Note: the PDK is modified. The flow below ran on IHP SG13G2 with a modified .lib file, in which the cells' delays, pin capacitances and power were randomly rescaled. The results are therefore not those of the original IHP SG13G2. The other PDK files (.lef, .gds, wire RC) are unchanged.

==> src/rtl/gate_exerciser.sv <==
// Gate exerciser: applies all four {a,b} vectors to an external 2-input gate
// and reports per-vector mismatches against the selected expected function.
module gate_exerciser #(
    parameter int SETTLE_CYCLES = 2
) (
    input  logic       clk,
    input  logic       rst_n,
    input  logic       start,
    input  logic [1:0] op_sel,
    output logic       a_out,
    output logic       b_out,
    input  logic       result_in,
    output logic       busy,
    output logic       done,
    output logic       pass,
    output logic [2:0] err_count,
    output logic [3:0] fail_vec
);

    // state    | meaning
    // S_IDLE   | waiting for start; results of last run held
    // S_SETTLE | vector applied, settle down-counter running
    // S_CHECK  | compare result_in with expected function
    // S_DONE   | one-cycle done pulse, pass already valid
    localparam logic [1:0] S_IDLE   = 2'd0;
    localparam logic [1:0] S_SETTLE = 2'd1;
    localparam logic [1:0] S_CHECK  = 2'd2;
    localparam logic [1:0] S_DONE   = 2'd3;

    localparam logic [3:0] SETTLE_LOAD = 4'(SETTLE_CYCLES - 1);

    logic [1:0] r_state;
    logic [1:0] r_op;
    logic [1:0] r_idx;
    logic [3:0] r_cnt;
    logic       r_pass;
    logic [2:0] r_err;
    logic [3:0] r_fail;

    logic       w_expect;
    logic       w_mismatch;
    logic [2:0] w_err_next;

    always_comb begin
        w_expect = 1'b0;
        case (r_op)
            2'b00:   w_expect = r_idx[1] & r_idx[0];
            2'b01:   w_expect = r_idx[1] | r_idx[0];
            2'b10:   w_expect = r_idx[1] ^ r_idx[0];
            default: w_expect = ~(r_idx[1] & r_idx[0]);
        endcase
    end

    assign w_mismatch = (r_state == S_CHECK) && (result_in != w_expect);
    assign w_err_next = r_err + {2'b00, w_mismatch};

    always_ff @(posedge clk or negedge rst_n) begin
        if (!rst_n) begin
            r_state <= S_IDLE;
            r_op    <= 2'b00;
            r_idx   <= 2'b00;
            r_cnt   <= 4'd0;
            r_pass  <= 1'b0;
            r_err   <= 3'd0;
            r_fail  <= 4'd0;
        end else begin
            case (r_state)
                S_IDLE: begin
                    if (start) begin
                        r_op    <= op_sel;
                        r_err   <= 3'd0;
                        r_fail  <= 4'd0;
                        r_pass  <= 1'b0;
                        r_idx   <= 2'b00;
                        r_cnt   <= SETTLE_LOAD;
                        r_state <= S_SETTLE;
                    end
                end
                S_SETTLE: begin
                    if (r_cnt == 4'd0) begin
                        r_state <= S_CHECK;
                    end else begin
                        r_cnt <= r_cnt - 4'd1;
                    end
                end
                S_CHECK: begin
                    r_err <= w_err_next;
                    if (w_mismatch) begin
                        r_fail[r_idx] <= 1'b1;
                    end
                    if (r_idx == 2'd3) begin
                        // pass must include this final comparison
                        r_pass  <= (w_err_next == 3'd0);
                        r_state <= S_DONE;
                    end else begin
                        r_idx   <= r_idx + 2'd1;
                        r_cnt   <= SETTLE_LOAD;
                        r_state <= S_SETTLE;
                    end
                end
                default: begin
                    r_idx   <= 2'b00;
                    r_state <= S_IDLE;
                end
            endcase
        end
    end

    // a/b come straight from the index register, so they return to 0 with it
    assign a_out     = r_idx[1];
    assign b_out     = r_idx[0];
    assign busy      = (r_state != S_IDLE);
    assign done      = (r_state == S_DONE);
    assign pass      = r_pass;
    assign err_count = r_err;
    assign fail_vec  = r_fail;

endmodule

==> config.mk <==
export PLATFORM = ihp-sg13g2
export DESIGN_NAME = gate_exerciser
export DESIGN_NICKNAME = d
export VERILOG_FILES = /design/src/rtl/gate_exerciser.sv
export SDC_FILE = /design/constraint.sdc
export NUM_CORES = 1
export LEC_CHECK = 0
export ABC_AREA = 1
export BUFFER_PORTS_ARGS = -buffer_cell sg13g2_buf_1
export CAP_MARGIN = 20
export CORE_AREA = 18 18 81 84
export CTS_CLUSTER_SIZE = 7
export DETAILED_ROUTE_END_ITERATION = 16
export DIE_AREA = 0 0 99 102
export LIB_FILES = /design/modified/sg13g2_stdcell_typ_1p20V_25C.lib
export PLACE_DENSITY_LB_ADDON = 0.08
export SETUP_SLACK_MARGIN = 0.3
export SLEW_MARGIN = 20
export SYNTH_ARGS = -nofsm -noshare
export SYNTH_HDL_FRONTEND = slang
export SYNTH_SLANG_ARGS = --single-unit
==> constraint.sdc <==
create_clock -name clk -period 2.1 [get_ports clk]
set_clock_uncertainty 0.1 [all_clocks]
set_input_delay 0.105 -clock clk [delete_from_list [all_inputs] [get_ports clk]]
set_output_delay 0.105 -clock clk [all_outputs]
set_load 0.02 [all_outputs]
==> ihp-sg13g2_excerpts/config.mk <==
# Some lines of ihp-sg13g2/config.mk
# A value set with ?= is a default, which the design's own settings replace.
export DONT_USE_CELLS += \
sg13g2_lgcp_1 \
sg13g2_sighold \
sg13g2_slgcp_1 \
sg13g2_dfrbp_2
export MIN_ROUTING_LAYER    ?= Metal2
export MAX_ROUTING_LAYER    ?= Metal5
==> ihp-sg13g2_excerpts/tech.lef <==
# Some lines of ihp-sg13g2/lef/sg13g2_tech.lef
LAYER Metal1
  TYPE ROUTING ;
  DIRECTION HORIZONTAL ;
  PITCH 0.42 ;
  WIDTH 0.16 ;
END Metal1
LAYER Metal2
  TYPE ROUTING ;
  DIRECTION VERTICAL ;
  PITCH 0.48 ;
  WIDTH 0.20 ;
END Metal2
LAYER Metal3
  TYPE ROUTING ;
  DIRECTION HORIZONTAL ;
  PITCH 0.42 ;
  WIDTH 0.20 ;
END Metal3
LAYER Metal4
  TYPE ROUTING ;
  DIRECTION VERTICAL ;
  PITCH 0.48 ;
  WIDTH 0.20 ;
END Metal4
LAYER Metal5
  TYPE ROUTING ;
  DIRECTION HORIZONTAL ;
  PITCH 0.42 ;
  WIDTH 0.20 ;
END Metal5
# Some lines of ihp-sg13g2/lef/sg13g2_stdcell.lef
SITE CoreSite
  CLASS CORE ;
  SIZE 0.48 BY 3.78 ;
END CoreSite
==> ihp-sg13g2_excerpts/setRC.tcl <==
# Some lines of ihp-sg13g2/setRC.tcl
# Resistance in kohm and capacitance in pF, per um of wire. Final timing uses extracted values instead.
set_layer_rc -layer Metal2 -resistance 2.53519E-03 -capacitance 1.69121E-04
set_layer_rc -layer Metal3 -resistance 1.54329E-03 -capacitance 1.82832E-04
set_layer_rc -layer Metal4 -resistance 6.31424E-04 -capacitance 1.66454E-04
set_layer_rc -layer Metal5 -resistance 6.84051E-04 -capacitance 8.57431E-05
set_wire_rc -signal -resistance 2.07259E-03 -capacitance 1.73072E-04
set_wire_rc -clock -resistance 2.48603E-03 -capacitance 1.44812E-04
==> ihp-sg13g2_excerpts/modified/cells.lib <==
/* modified .lib (not the original values) */
/* Excerpt of the modified library that the flow read. Cells: for some kinds of gate, the type with
   the most instances after synthesis of run 1. It also covers part of the worst setup path after
   layout of run 1. Delay tables are given for some arcs of that path, cut to the rows and columns
   near its slews and loads. Further tables are examples, with their first few index points only.
   Other cells, attributes and tables are omitted. */
/* /design/modified/sg13g2_stdcell_typ_1p20V_25C.lib (modified) */
library (sg13g2_stdcell_typ_1p20V_25C) {
  delay_model : table_lookup;
  capacitive_load_unit (1,pf);
  leakage_power_unit : "1pW";
  time_unit : "1ns";
  voltage_unit : "1V";
  nom_voltage : 1.2;
  power_lut_template (POWER_7x7ds1) {
    variable_1 : input_transition_time;
    variable_2 : total_output_net_capacitance;
  }
  lu_table_template (TIMING_DELAY_7x7ds1) {
    variable_1 : input_net_transition;
    variable_2 : total_output_net_capacitance;
  }
  power_lut_template (passive_POWER_7x1ds1) {
    variable_1 : input_transition_time;
  }
  cell (sg13g2_a21oi_1) {
    area : 9.072;
    cell_leakage_power : 123.635;
    pin (Y) {
      direction : "output";
      function : "!((A1*A2)+B1)";
      timing () {
        related_pin : "A1";
        timing_sense : negative_unate;
        timing_type : combinational;
        cell_rise (TIMING_DELAY_7x7ds1) {
          index_1 ("0.0186, 0.0966");
          index_2 ("0.001, 0.0234");
          values ( \
            "0.0558231, 0.212657", \
            "0.0864509, 0.251283" \
          );
        }
      }
    }
    pin (A1) {
      direction : "input";
      capacitance : 0.00204947;
    }
    pin (A2) {
      direction : "input";
      capacitance : 0.00207365;
    }
    pin (B1) {
      direction : "input";
      capacitance : 0.00195724;
    }
  }
  cell (sg13g2_dfrbpq_1) {
    area : 48.9888;
    cell_leakage_power : 541.147;
    pin (Q) {
      direction : "output";
      function : "IQ";
      timing () {
        related_pin : "CLK";
        timing_sense : non_unate;
        timing_type : rising_edge;
        cell_rise (TIMING_DELAY_7x7ds1) {
          index_1 ("0.0186, 0.0966");
          index_2 ("0.0234, 0.039");
          values ( \
            "0.281376, 0.336387", \
            "0.329822, 0.38498" \
          );
        }
      }
    }
    pin (CLK) {
      direction : "input";
      capacitance : 0.00235423;
      internal_power () {
        rise_power (passive_POWER_7x1ds1) {
          index_1 ("0.0186, 0.0966");
          values ( \
            "0.00994212, 0.00959445" \
          );
        }
      }
    }
    pin (D) {
      direction : "input";
      capacitance : 0.00120668;
    }
    pin (RESET_B) {
      direction : "input";
      capacitance : 0.00432366;
    }
    ff (IQ,IQN) {
      clear : "RESET_B'";
      clocked_on : "CLK";
      next_state : "D";
    }
  }
  cell (sg13g2_inv_1) {
    area : 5.4432;
    cell_leakage_power : 73.0837;
    pin (Y) {
      direction : "output";
      function : "!(A)";
      timing () {
        related_pin : "A";
        timing_sense : negative_unate;
        timing_type : combinational;
        cell_rise (TIMING_DELAY_7x7ds1) {
          index_1 ("0.0186, 0.0966");
          index_2 ("0.001, 0.0234");
          values ( \
            "0.0168631, 0.0696155", \
            "0.0326634, 0.104451" \
          );
        }
      }
      internal_power () {
        related_pin : "A";
        rise_power (POWER_7x7ds1) {
          index_1 ("0.0186, 0.0966");
          index_2 ("0.001, 0.0234, 0.039");
          values ( \
            "0.00183723, 0.00236256, 0.00235534", \
            "0.00183668, 0.00207013, 0.00216289" \
          );
        }
      }
    }
    pin (A) {
      direction : "input";
      capacitance : 0.00246601;
    }
  }
  cell (sg13g2_nand2_1) {
    area : 7.2576;
    cell_leakage_power : 159.241;
    pin (Y) {
      direction : "output";
      function : "!(A*B)";
      timing () {
        related_pin : "A";
        timing_sense : negative_unate;
        timing_type : combinational;
        cell_rise (TIMING_DELAY_7x7ds1) {
          index_1 ("0.0186, 0.0966");
          index_2 ("0.001, 0.0234");
          values ( \
            "0.0159026, 0.0608022", \
            "0.0305939, 0.0906591" \
          );
        }
      }
      internal_power () {
        related_pin : "B";
        rise_power (POWER_7x7ds1) {
          index_1 ("0.0186, 0.0966, 0.174");
          index_2 ("0.001, 0.0234");
          values ( \
            "0.00191815, 0.00206323", \
            "0.00176814, 0.00192937", \
            "0.00188254, 0.00186873" \
          );
        }
      }
    }
    pin (A) {
      direction : "input";
      capacitance : 0.00227988;
    }
    pin (B) {
      direction : "input";
      capacitance : 0.00235271;
    }
  }
  cell (sg13g2_nand2_2) {
    area : 10.8864;
    pin (Y) {
      direction : "output";
      function : "!(A*B)";
      timing () {
        related_pin : "B";
        timing_sense : negative_unate;
        timing_type : combinational;
        cell_fall (TIMING_DELAY_7x7ds1) {
          index_1 ("0.0186, 0.0966, 0.174");
          index_2 ("0.001, 0.0468");
          values ( \
            "0.0234779, 0.0932295", \
            "0.0401488, 0.119107", \
            "0.0495084, 0.141192" \
          );
        }
      }
    }
    pin (A) {
      direction : "input";
      capacitance : 0.00441738;
    }
    pin (B) {
      direction : "input";
      capacitance : 0.00451337;
    }
  }
  cell (sg13g2_nand3_1) {
    area : 9.072;
    pin (Y) {
      direction : "output";
      function : "!(A*B*C)";
      timing () {
        related_pin : "B";
        timing_sense : negative_unate;
        timing_type : combinational;
        cell_rise (TIMING_DELAY_7x7ds1) {
          index_1 ("0.0186, 0.0966");
          index_2 ("0.001, 0.0234");
          values ( \
            "0.020676, 0.0651667", \
            "0.0399329, 0.0954961" \
          );
        }
      }
    }
    pin (A) {
      direction : "input";
      capacitance : 0.00227502;
    }
    pin (B) {
      direction : "input";
      capacitance : 0.0023775;
    }
    pin (C) {
      direction : "input";
      capacitance : 0.00235354;
    }
  }
  cell (sg13g2_nor2_1) {
    area : 7.2576;
    cell_leakage_power : 86.2404;
    pin (Y) {
      direction : "output";
      function : "!(A+B)";
      timing () {
        related_pin : "A";
        timing_sense : negative_unate;
        timing_type : combinational;
        cell_fall (TIMING_DELAY_7x7ds1) {
          index_1 ("0.0186, 0.0966");
          index_2 ("0.001, 0.0234");
          values ( \
            "0.0198661, 0.060561", \
            "0.040635, 0.0973651" \
          );
        }
      }
    }
    pin (A) {
      direction : "input";
      capacitance : 0.00237173;
    }
    pin (B) {
      direction : "input";
      capacitance : 0.00227687;
    }
  }
  cell (sg13g2_nor2_2) {
    area : 10.8864;
    pin (Y) {
      direction : "output";
      function : "!(A+B)";
      timing () {
        related_pin : "B";
        timing_sense : negative_unate;
        timing_type : combinational;
        cell_rise (TIMING_DELAY_7x7ds1) {
          index_1 ("0.0186, 0.0966");
          index_2 ("0.001, 0.0234");
          values ( \
            "0.0245381, 0.0784606", \
            "0.0407521, 0.105261" \
          );
        }
      }
    }
    pin (A) {
      direction : "input";
      capacitance : 0.00452659;
    }
    pin (B) {
      direction : "input";
      capacitance : 0.00437137;
    }
  }
  cell (sg13g2_nor3_2) {
    area : 16.3296;
    pin (Y) {
      direction : "output";
      function : "!(A+B+C)";
      timing () {
        related_pin : "C";
        timing_sense : negative_unate;
        timing_type : combinational;
        cell_rise (TIMING_DELAY_7x7ds1) {
          index_1 ("0.0186, 0.0966");
          index_2 ("0.001, 0.0468");
          values ( \
            "0.0365753, 0.200286", \
            "0.0549266, 0.223443" \
          );
        }
      }
    }
    pin (A) {
      direction : "input";
      capacitance : 0.00449256;
    }
    pin (B) {
      direction : "input";
      capacitance : 0.0044864;
    }
    pin (C) {
      direction : "input";
      capacitance : 0.00434604;
    }
  }
  cell (sg13g2_o21ai_1) {
    area : 9.072;
    cell_leakage_power : 244.415;
    pin (Y) {
      direction : "output";
      function : "!((A1+A2)*B1)";
      timing () {
        related_pin : "A1";
        timing_sense : negative_unate;
        timing_type : combinational;
        cell_rise (TIMING_DELAY_7x7ds1) {
          index_1 ("0.0186, 0.0966, 0.174");
          index_2 ("0.001, 0.0234, 0.039");
          values ( \
            "0.0561469, 0.187847, 0.278027", \
            "0.0800926, 0.215067, 0.305484", \
            "0.0956626, 0.238363, 0.329111" \
          );
        }
      }
    }
    pin (A1) {
      direction : "input";
      capacitance : 0.00236009;
    }
    pin (A2) {
      direction : "input";
      capacitance : 0.00233842;
    }
    pin (B1) {
      direction : "input";
      capacitance : 0.00224674;
    }
  }
}
Results with the modified .lib:
# Yosys cells after proc, flatten, opt, wreduce, memory -nomap -nowiden

Cells that the tools add are included.
Widths: inputs -> output; s select.

Register bits: 18
Output and inout bits: 12
Word-level logic and storage cells: 69

Add/sub/neg operators: 3
$lt $le $gt $ge: 2
Equal/unequal tests: 13
Multiplexer cells: 22
Bitwise gates (word level): 6
Reductions and logical operators: 16

Operator list:

| kind                | count |
|---|---|
| $mux 4              | 5 |
| $pmux 2 s3          | 2 |
| $pmux 4 s3          | 1 |
| $mux 2              | 5 |
| $ne 2x2->1 const B  | 5 |
| $reduce_and 3->1    | 3 |
| $eq 2x2->1 const B  | 4 |
| $pmux 4 s2          | 1 |
| $pmux 3 s2          | 1 |
| $reduce_and 2->1    | 3 |
| $eq 2x1->1 const B  | 2 |
| $logic_not 2->1     | 2 |
| $logic_not 4->1     | 1 |
| $or 4x4->4          | 1 |
| $reduce_and 4->1    | 1 |
| $reduce_bool 2->1   | 2 |
| $sub 4x1->4 const B | 1 |
| $add 3x1->3         | 1 |
| $logic_not 3->1     | 1 |
| $lt 2x3->1 const B  | 1 |
| $mux 1              | 3 |
| $mux 3              | 1 |
| $pmux 1 s3          | 1 |
| $reduce_bool 3->1   | 1 |
| 11 further kinds    | 13 |

# Logic depth before layout (Yosys ltp)

Gate-level depths: netlist of run 1.

Word-level depth: 9
Depth in mapped cells: 13

# Worst setup path before layout of run 1

Ideal clock, no wire load.

Path type: register -> register
Start point: register r_idx[0]
End point: register r_pass (netlist: pass)
Library setup time: 145 ps
Arrival: 769 ps
Required time: 1855 ps
Slack: 1086 ps
Stages on the path, launching flop included: 13
Clock period less this slack: 1014 ps
Path through: dfrbpq_1 nand2_2 nand2_2 inv_2 nand2_2 nand2_2 nand2b_2 nand3_1 nor3_2 nor2_1 nor2_2 nand2_2 nand2_2

Cells in the longest elaborated chain, start to end: 9

Ends and longest elaborated chain:

| element                | line   | text |
|---|---|---|
| start, declared        | 34     | `logic [1:0] r_idx;` |
| start signal, assigned | 96     | `r_idx <= r_idx + 2'd1;` |
| $and 1x1->1            | 47, 50 |  |
| $not 1->1              | 50     | `default: w_expect = ~(r_idx[1] & r_idx[0]);` |
| $pmux 1 s3             | 46     | `case (r_op)` |
| $ne 1x1->1             | 54     | `assign w_mismatch = (r_state == S_CHECK) && (result_in != w_expect);` |
| $logic_and 1x1->1      | 54     |  |
| $add 3x1->3            | 55     | `assign w_err_next = r_err + {2'b00, w_mismatch};` |
| $logic_not 3->1        | 93     | `r_pass <= (w_err_next == 3'd0);` |
| $mux 1                 | 91     | `if (r_idx == 2'd3) begin` |
| $pmux 1 s2             | 67     | `case (r_state)` |
| end signal, assigned   | 93     |  |
| end, declared          | 36     | `logic r_pass;` |

Parallel ways exist; a longest one is shown, timed or not. The select of a mux whose other input is x is not followed.
A chain may end at the register's enable or synchronous reset.

# Worst setup path in the final report of run 1

Start point: register r_idx[1]
End point: register r_pass (netlist: pass)

The elaborated chain is that of the path after synthesis.

# Cells and area after synthesis of run 1, for the excerpt's cell types

Cells by type:

| library cell                 | count | area of all instances (sq um) |
|---|---|---|
| nand2_1                      | 28    | 203.2 |
| inv_1                        | 24    | 130.6 |
| dfrbpq_1                     | 18    | 881.8 |
| nand2_2                      | 11    | 119.8 |
| o21ai_1                      | 10    | 90.7 |
| nand3_1                      | 9     | 81.6 |
| nor2_1                       | 6     | 43.5 |
| nor2_2                       | 4     | 43.5 |
| a21oi_1                      | 4     | 36.3 |
| nor3_2                       | 2     | 32.7 |
| types not in the excerpt (5) | 10    | 107.0 |
| all cells                    | 126   | 1770.9 |

# Cell delays on the worst setup path of the routed design of run 1

With extracted wires. A load is pins plus wire; the timer also models wire resistance, so a delay can differ from the table's value at that load.

Path type: register -> register
Launch clock arrival: 0.1404 ns

Arc by arc:

| library cell | pins     | transitions  | wire delay to the input (ns) | slew at the input (ns) | load (pF) | arc delay (ns) | arrival at the output (ns) |
|---|---|---|---|---|---|---|---|
| dfrbpq_1     | CLK -> Q | rise -> rise | 0.0000                       | 0.0459                 | 0.0288    | 0.3172         | 0.4576 |
| nand2_2      | B -> Y   | rise -> fall | 0.0003                       | 0.1553                 | 0.0155    | 0.0752         | 0.5330 |
| nand2_1      | A -> Y   | fall -> rise | 0.0001                       | 0.0549                 | 0.0055    | 0.0331         | 0.5662 |
| nand2_2      | B -> Y   | rise -> fall | 0.0000                       | 0.0302                 | 0.0077    | 0.0364         | 0.6027 |
| nand3_1      | B -> Y   | fall -> rise | 0.0000                       | 0.0243                 | 0.0097    | 0.0397         | 0.6424 |
| nand3_1      | B -> Y   | rise -> fall | 0.0001                       | 0.0404                 | 0.0132    | 0.0948         | 0.7373 |
| nor3_2       | C -> Y   | fall -> rise | 0.0001                       | 0.0920                 | 0.0063    | 0.0734         | 0.8108 |
| nor2_1       | A -> Y   | rise -> fall | 0.0000                       | 0.0672                 | 0.0081    | 0.0490         | 0.8598 |
| nor2_2       | B -> Y   | fall -> rise | 0.0000                       | 0.0340                 | 0.0055    | 0.0390         | 0.8989 |
| nand2_2      | A -> Y   | rise -> fall | 0.0001                       | 0.0335                 | 0.0051    | 0.0288         | 0.9277 |
| nand2_2      | A -> Y   | fall -> rise | 0.0000                       | 0.0210                 | 0.0017    | 0.0155         | 0.9432 |

Arrival: 0.9432 ns
Required time: 1.9986 ns
Slack: 1.0553 ns

Results with the modified .lib:
==> summary.txt, run 1 <==
status -> complete, no violations
Synthesized Nets -> 132
CP required -> 2.00 ns
fin crit share -> 0.4975
DP Area -> 0.001916 mm2
number of cell rows -> 17
Reg2Reg Capture Point -> pass$_DFFE_PN0P_
Core Area -> 0.004010 mm2
die height -> 102 um
Routed Antenna Nets -> 0
worst path arrival time -> 0.94 ns
CTS tree -> built
Commonest cells post-synth -> 28 x nand2_1, 24 x inv_1, 18 x dfrbpq_1, 11 x nand2_2, 10 x o21ai_1
clock share of power -> 0.118
slowest CP cell -> dfrbpq_1
R2R depth -> 10
RSZ-0062 raised after global routing -> false
Post-Syn Area -> 0.001771 mm2
DR vias/cell -> 5.194
IO Pins -> 18
RePlAce Congestion -> 0.4711
Die W -> 99 um
peak supply drop -> 3827 uV
Worst-Skew Late Latency -> 0.14 ns
design area -> 0.002005 mm2
Leak -> 223.1 nW
Die Area -> 0.01010 mm2
Post-Route WL -> 2844 um
total number of vias -> 805
max-fanout violation count -> 0
cells along the critical path -> nand2_2 > nand2_1 > nand2_2 > nand3_1 > nand3_1 > nor3_2 > nor2_1 > nor2_2 > nand2_2 > nand2_2
# H-tree levels -> 2
NetSw -> 0.3238 mW
Sw Share -> 0.3088
Worst setup SP type -> flop
critical path's largest stage delay -> 0.32 ns
CP startpoint -> r_idx[1]$_DFFE_PN0P_
Max-Cap Viols -> 0
Yosys top cell area share -> 0.4980
Top FF cell, synth -> dfrbpq_1
first-pass GRT wire length -> 4932 um
Core Util, Final -> 0.5000
clk buf depth -> 2
vias in the first global route -> 882
Congestion Overflow GR -> 0
largest area contributor in the netlist -> dfrbpq_1
YS warnings -> 1
Seq pwr share -> 0.550
power density cells -> 523.0 mW/mm2
worst r2r src -> r_idx[1]$_DFFE_PN0P_
Critical Path Sink Type -> flop
post-synthesis register bit count -> 18
Post-CTS Setup Bufs -> 0
initial antenna violation count -> 0
Clock Tree Root -> buf_2
Wirelength per Cell -> 18.35 um
endpoints failing hold -> 0
most frequent cell after synthesis -> nand2_1
Tap Cells -> 0
fmax -> 0.9572 GHz
Slew HR -> 0.9344
transition time of the tightest slew-check pin -> 0.1644 ns
FILL cells -> 240
P_int -> 0.7246 mW
drc violations -> 0
clock buffer count from CTS -> 5
First DRT Iteration DRCs -> 37
gr usage total -> 0.04610
Overall Power -> 1.049 mW
Hold WC Path Type -> input port to asynchronous set/reset pin
Ant. Diodes -> 0
syn_area_per_cell -> 14.05 um2
TNS Setup -> 0 ns
Final setup viols -> 0
Min Clock Period, post-route -> 1.045 ns
fin. max-slew vios -> 0
reg-to-reg slack, setup -> 1.06 ns
clk sinks -> 18
CP Max Fanout -> 5
share of layout cells above drive strength 1 -> 0.1742
Area Overhead vs Synth -> 13.22%
ranking of synthesized cells by area -> dfrbpq_1 50%, nand2_1 11%, inv_1 7.4%, nand2_2 6.8%, o21ai_1 5.1%
Nets -> 161
cells after synthesis -> 126
Clk pin slew, worst setup/hold paths -> 0.05 ns
Netlist cell types -> 15
Buf+Inv Stages, Crit Path -> 0
router iterations before antenna repair -> 4
Final HPWL DP -> 2271 um
Comb pwr share -> 0.332
Setup CP Type -> flop to flop
Port Buf Inserts -> 17
delay-heaviest family, CP -> simple AND/OR/NAND/NOR gates
cell repeated most along the worst path -> nand2_2
Seq/Total Area, Yosys -> 0.4980
maximum number of pins on one net before global-route repair -> 9
Initial Util -> 0.4416
-- power by group through the flow --
stage | registers (mW) | clock network [mW] | logic (mW)
finish | 0.577 | 0.124 | 0.348
global route | 0.585 | 0.146 | 0.408
CTS | 0.577 | 0.130 | 0.352
detailed placement | 0.584 | 0 | 0.347
global placement | 0.580 | 0 | 0.345
floorplan | 0.593 | 0 | 0.241
-- stage by stage --
| step | hold WS (ns) | std cells | worst slack, ns |
|---|---|---|---|
| detailed placement | 0.1420 | 146 | 1.084 |
| finish | 0.07804 | 155 | 1.055 |
| floorplan | 0.09445 | 126 | 1.086 |
| global placement | 0.1413 | 146 | 1.099 |
| global route | 0.06328 | 155 | 0.9679 |
| CTS | 0.07300 | 155 | 1.058 |
-- how the worst max path moves through the flow --
stage | slack, ns | endpoint | depth (start not counted)
2_1_floorplan | 1.09 | pass$_DFFE_PN0P_ | 12
3_3_place_gp | 1.10 | pass$_DFFE_PN0P_ | 10
3_5_place_dp | 1.08 | pass$_DFFE_PN0P_ | 10
4_1_cts | 1.06 | pass$_DFFE_PN0P_ | 10
5_1_grt | 0.97 | pass$_DFFE_PN0P_ | 10
6_report | 1.06 | pass$_DFFE_PN0P_ | 10
-- per-layer routing --
| layer | track usage | vias up | wire length [um] |
|---|---|---|---|
| Metal1 | - | 456 | - |
| Metal2 | 0.1034 | 349 | 1431 |
| Metal3 | 0.08250 | 0 | 1412 |
| Metal4 | 0 | 0 | 0 |
| Metal5 | 0 | - | 0 |
-- sequential cells by signal (all words and copies together), names as in the netlist --
signal	cells
err_count	3
r_idx	2
pass	1
r_state	2
r_cnt	4
fail_vec	4
r_op	2
-- cells by family after synthesis --
family | after synthesis | share of synthesized area
AND/OR/NAND/NOR | 67 | 0.3402
flip-flops | 18 | 0.4980
buffers and inverters | 27 | 0.09016
AO/OA/AOI/OAI | 14 | 0.07172
-- placed cells by master, fill, tap and decap left out --
cell / instances
dlygate4sd3_1: 2
nor2_1: 6
inv_4: 2
a21oi_1: 4
nand2_1: 28
nor2_2: 4
buf_1: 20
buf_2: 5
nor3_2: 2
nand2_2: 11
o21ai_1: 10
nand2b_2: 2
nand2b_1: 3
nand4_1: 2
inv_2: 1
inv_1: 26
nand3_1: 9
dfrbpq_1: 18
-- area by class of cell --
cell class	count	area, um2	area share
Sequential cell	18	881.8	0.4398
Multi-Input combinational cell	81	729.4	0.3638
Timing Repair Buffer	22	177.8	0.08869
Inverter	27	159.7	0.07964
Clock buffer	5	45.36	0.02262
Clock inverter	2	10.89	0.005430
-- timing repair --
action                    CTS  global route
hold buffers                2             0
resized for setup           0             0
hold endpoints to repair    2             0
Power figures use the tool's default switching activity.
==> inputs of run 2 (changes only) <==
==> constraint.sdc (replaced) <==
create_clock -name clk -period 1 [get_ports clk]
set_clock_uncertainty 0.1 [all_clocks]
set_input_delay 0.05 -clock clk [delete_from_list [all_inputs] [get_ports clk]]
set_output_delay 0.05 -clock clk [all_outputs]
set_load 0.02 [all_outputs]
Results with the modified .lib:
==> summary.txt, run 2 (synthesized netlist as in run 1, its figures left out) <==
CTS tree -> built
First DRT Iteration DRCs -> 57
drc violations -> 0
design area -> 0.002390 mm2
hold_ws -> 0.01039 ns
cell repeated most along the worst path -> nand2_2
Seq pwr share -> 0.467
DP Area -> 0.001941 mm2
Final HPWL DP -> 2238 um
Sw Share -> 0.3061
FILL cells -> 232
Metal2 Wirelength -> 1846 um
fin crit share -> 0.9981
P_int -> 1.828 mW
CP required -> 0.90 ns
slowest CP cell -> dfrbpq_2
gr usage total -> 0.04923
# H-tree levels -> 2
clk sinks -> 18
Initial Util -> 0.4416
Core Util, Final -> 0.5959
Clock Tree Root -> buf_2
number of cell rows -> 17
NetSw -> 0.8067 mW
Nets -> 190
Max-Cap Viols -> 0
Area Overhead vs Synth -> 34.94%
die height -> 102 um
Worst setup SP type -> flop
initial antenna violation count -> 0
Routed Metal4 length -> 80 um
most common cell after layout, fill and taps aside -> buf_1
fin. max-slew vios -> 0
Wirelength per Cell -> 18.57 um
pre-CTS WS -> 0.02263 ns
peak supply drop -> 11940 uV
Cells after DPL -> 147
Setup CP Type -> flop to flop
CP Max Fanout -> 4
vias in the first global route -> 947
endpoints failing hold -> 0
Finished Layout Cells -> 184
clock share of power -> 0.097
Congestion Overflow GR -> 0
TNS Setup -> 0 ns
clk buf depth -> 2
Critical Path Sink Type -> flop
cells along the critical path -> nand2_2 > nand2_2 > inv_2 > nand2_2 > nand2_2 > nand2b_2 > nand3_1 > nor3_2 > nor2_2 > nor2_2 > nand2_2 > nand2_2
critical path's largest stage delay -> 0.27 ns
clock buffer count from CTS -> 5
Routed Antenna Nets -> 0
fmax -> 1.002 GHz
worst path arrival time -> 0.90 ns
Worst-Skew Late Latency -> 0.14 ns
RePlAce Congestion -> 0.4715
power density cells -> 1103 mW/mm2
Tap Cells -> 0
router iterations before antenna repair -> 4
Ant. Diodes -> 0
final worst slack -> 0.001940 ns
first-pass GRT wire length -> 5284 um
Clk pin slew, worst setup/hold paths -> 0.05 ns
Min Clock Period, post-route -> 0.9981 ns
Slew HR -> 0.9323
Port Buf Inserts -> 17
total number of vias -> 916
Die Area -> 0.01010 mm2
Final setup viols -> 0
status -> complete, no violations
maximum number of pins on one net before global-route repair -> 9
transition time of the tightest slew-check pin -> 0.1697 ns
DR vias/cell -> 4.978
Post-Route WL -> 3417 um
commonest cells after routing, fill and taps aside -> 38 x buf_1, 20 x inv_1, 20 x nand2_1
Metal3 WL -> 1490 um
RSZ-0062 raised after global routing -> true
IO Pins -> 18
Die W -> 99 um
Hold WC Path Type -> input port to asynchronous set/reset pin
Core Area -> 0.004010 mm2
Comb pwr share -> 0.435
Leak -> 190.5 nW
Overall Power -> 2.635 mW
max-fanout violation count -> 0
share of layout cells above drive strength 1 -> 0.3533
-- run 2: cell types whose count changed in the layout (fill, tap and decap cells not counted), moves of 7 or more --
cell / delta
dfrbpq_1: -7
buf_1: +18
nand2_2: +8
dfrbpq_2: +7
nand2_1: -8
-- run 2: power groups by stage --
stage / sequential [mW] / combinational (mW) / clock, mW
finish: 1.23 / 1.15 / 0.257
global route: 1.25 / 1.28 / 0.298
CTS: 1.22 / 1.00 / 0.263
detailed placement: 1.23 / 0.755 / 0
global placement: 1.23 / 0.747 / 0
floorplan: 1.26 / 0.526 / 0
-- run 2: path summary, 6_finish.rpt --
kind / startpoint / end / slack (ns) / cells after the start
worst max-delay path: r_idx[0]$_DFFE_PN0P_ / pass$_DFFE_PN0P_ / 0.002 / 12
worst min-delay path: rst_n / err_count[2]$_DFFE_PN0P_ / 0.01 / 1
worst max register to register: r_idx[0]$_DFFE_PN0P_ / pass$_DFFE_PN0P_ / 0.002 / 12
worst min register to register: pass$_DFFE_PN0P_ / pass$_DFFE_PN0P_ / 0.22 / 2
max in group asynchronous: rst_n / r_cnt[0]$_DFFE_PN0P_ / 0.55 / 2
min in group clk: start / pass$_DFFE_PN0P_ / 0.05 / 6
-- run 2: per-layer routing --
metal / share of wire / GRT usage / vias to the layer above
Metal4: 0.023 / 0 / 0
Metal3: 0.44 / 0.08361 / 12
Metal2: 0.54 / 0.1161 / 387
Metal5: 0 / 0 / -
Metal1: - / - / 517
-- run 2: layout make-up --
type,count,area (um2),area share
Sequential cell,18,894.5,0.3743
Multi-Input combinational cell,81,787.5,0.3295
Timing Repair Buffer,51,480.8,0.2012
Clock inverter,2,10.89,0.004556
Inverter,27,170.6,0.07137
Clock buffer,5,45.36,0.01898
-- run 2: what timing repair did --
action / in CTS / in global routing
setup buffers: 20 / 8
pin swaps: 7 / 9
hold endpoints to repair: 2 / 0
hold buffers: 2 / 0
resized for setup: 17 / 20
endpoints found under the setup margin: 21 / 25
-- run 2: worst max-delay path: cells and delay by family (launching register included) --
kind                   cells  cell delay, ns
DFF                        1            0.27
buffers and inverters      1            0.02
and+or+nand+nor           11            0.48
==> inputs of run 3 (changes only) <==
==> constraint.sdc (replaced) <==
create_clock -name clk -period 1 [get_ports clk]
set_clock_uncertainty 0.1 [all_clocks]
set_input_delay 0.05 -clock clk [delete_from_list [all_inputs] [get_ports clk]]
set_output_delay 0.05 -clock clk [all_outputs]
set_load 0.01 [all_outputs]
Results with the modified .lib:
==> summary.txt, run 3 (synthesized netlist as in run 1, its figures left out) <==
cell repeated most along the worst path -> nand2_2
Worst setup SP type -> flop
Congestion Overflow GR -> 0
RePlAce Congestion -> 0.4701
Hold WC Path Type -> input port to flop
CP Max Fanout -> 4
Core Area -> 0.004010 mm2
CTS tree -> built
hold_ws -> 0.04984 ns
gr usage total -> 0.05017
DP Area -> 0.001941 mm2
Area Overhead vs Synth -> 33.20%
status -> finished, violations left
clk buf depth -> 2
Slew HR -> 0.9353
design area -> 0.002359 mm2
Tap Cells -> 0
final worst slack -> -0.004464 ns
fmax -> 0.9956 GHz
Min Clock Period, post-route -> 1.004 ns
DR vias/cell -> 5.104
Finished Layout Cells -> 183
endpoints failing hold -> 0
fin. max-slew vios -> 0
transition time of the tightest slew-check pin -> 0.1622 ns
Critical Path Sink Type -> flop
pre-CTS WS -> 0.008808 ns
commonest cells after routing, fill and taps aside -> 39 x buf_1, 20 x nand2_1, 19 x nand2_2, 19 x inv_1
vias in the first global route -> 971
critical path's largest stage delay -> 0.27 ns
Die Area -> 0.01010 mm2
Max-Cap Viols -> 0
max-fanout violation count -> 0
Nets -> 188
router iterations before antenna repair -> 3
hold path cells -> 6
reg-to-reg slack, setup -> -0.004 ns
Ant. Diodes -> 0
peak supply drop -> 9431 uV
power density cells -> 1084 mW/mm2
Die W -> 99 um
Final setup viols -> 1
Reg2Reg Capture Point -> fail_vec[1]$_DFFE_PN0P_
Worst-Skew Late Latency -> 0.15 ns
Initial Util -> 0.4416
Setup CP Type -> flop to flop
Cells after DPL -> 147
initial antenna violation count -> 0
Routed Antenna Nets -> 0
worst r2r src -> r_idx[0]$_DFFE_PN0P_
Overall Power -> 2.556 mW
Post-Route WL -> 3311 um
Core Util, Final -> 0.5882
clk sinks -> 18
CP required -> 0.89 ns
worst path arrival time -> 0.89 ns
most common cell after layout, fill and taps aside -> buf_1
Worst Hold Endpoint -> pass$_DFFE_PN0P_
Wirelength per Cell -> 18.09 um
Clk pin slew, worst setup/hold paths -> 0.05 ns
IO Pins -> 18
first-pass GRT wire length -> 5428 um
R2R depth -> 10
Clock Tree Root -> buf_2
total number of vias -> 934
failing checks -> setup timing
maximum number of pins on one net before global-route repair -> 9
Hold Crit Start -> start
Final HPWL DP -> 2267 um
drc violations -> 0
cells along the critical path -> inv_4 > nand2_2 > nand2_2 > nand2_2 > nand2_2 > nand2b_2 > nand3_1 > nand2_2 > nand3_1 > a21oi_2
RSZ-0062 raised after global routing -> true
clock buffer count from CTS -> 5
number of cell rows -> 17
First DRT Iteration DRCs -> 59
share of layout cells above drive strength 1 -> 0.3497
slowest CP cell -> dfrbpq_2
die height -> 102 um
# H-tree levels -> 2
Port Buf Inserts -> 17
fin crit share -> 1.004
Leak -> 194.0 nW
TNS Setup -> -0.004464 ns
[run 3: how the worst max path moves through the flow]
stage | from | to | slack, ns | depth (start not counted)
3_5_place_dp | r_idx[0]$_DFFE_PN0P_ | pass$_DFFE_PN0P_ | 0.009 | 10
6_report | r_idx[0]$_DFFE_PN0P_ | fail_vec[1]$_DFFE_PN0P_ | -0.004 | 10
3_3_place_gp | r_idx[0]$_DFFE_PN0P_ | pass$_DFFE_PN0P_ | 0.05 | 12
4_1_cts | r_idx[1]$_DFFE_PN0P_ | pass$_DFFE_PN0P_ | 0.04 | 12
5_1_grt | r_idx[1]$_DFFE_PN0P_ | fail_vec[1]$_DFFE_PN0P_ | -0.07 | 10
2_1_floorplan | r_idx[0]$_DFFE_PN0P_ | pass$_DFFE_PN0P_ | 0.08 | 12
[run 3: final cells by class]
type	count	area [um2]
clock buffers	6	52.62
clock inverters	2	10.89
fillers	223	1651
inverters	27	172.4
multi-input cells	81	785.6
flip-flops and latches	18	896.3
repair buffers	49	440.9
[run 3: repair_timing]
| item | 4_1_cts | 5_1_grt |
|---|---|---|
| setup endpoints to repair | 19 | 24 |
| hold endpoints to repair | 2 | 2 |
| setup buffers | 15 | 10 |
| gates cloned | 0 | 0 |
| pin swaps | 6 | 7 |
| hold buffers | 2 | 1 |
| gates resized for setup | 12 | 22 |
[run 3: where the power goes]
group	internal [mW]	switching, mW
clock	0.120	0.156
sequential	1.15	0.0786
combinational	0.512	0.538
total	1.78	0.773
[run 3: routing by layer]
metal | GRT usage | share of wire | vias up | routed length (um)
Metal1 | - | - | 513 | -
Metal2 | 0.1213 | 0.53 | 415 | 1761
Metal3 | 0.08287 | 0.46 | 6 | 1517
Metal4 | 0 | 0.010 | 0 | 33
Metal5 | 0 | 0 | - | 0
[run 3: critical path: cells and delay by family (launching register included)]
family                 cells  cell delay (ns)
AOI/OAI and AO/OA          1             0.08
DFF                        1             0.27
and+or+nand+nor            8             0.35
buffers and inverters      1             0.03
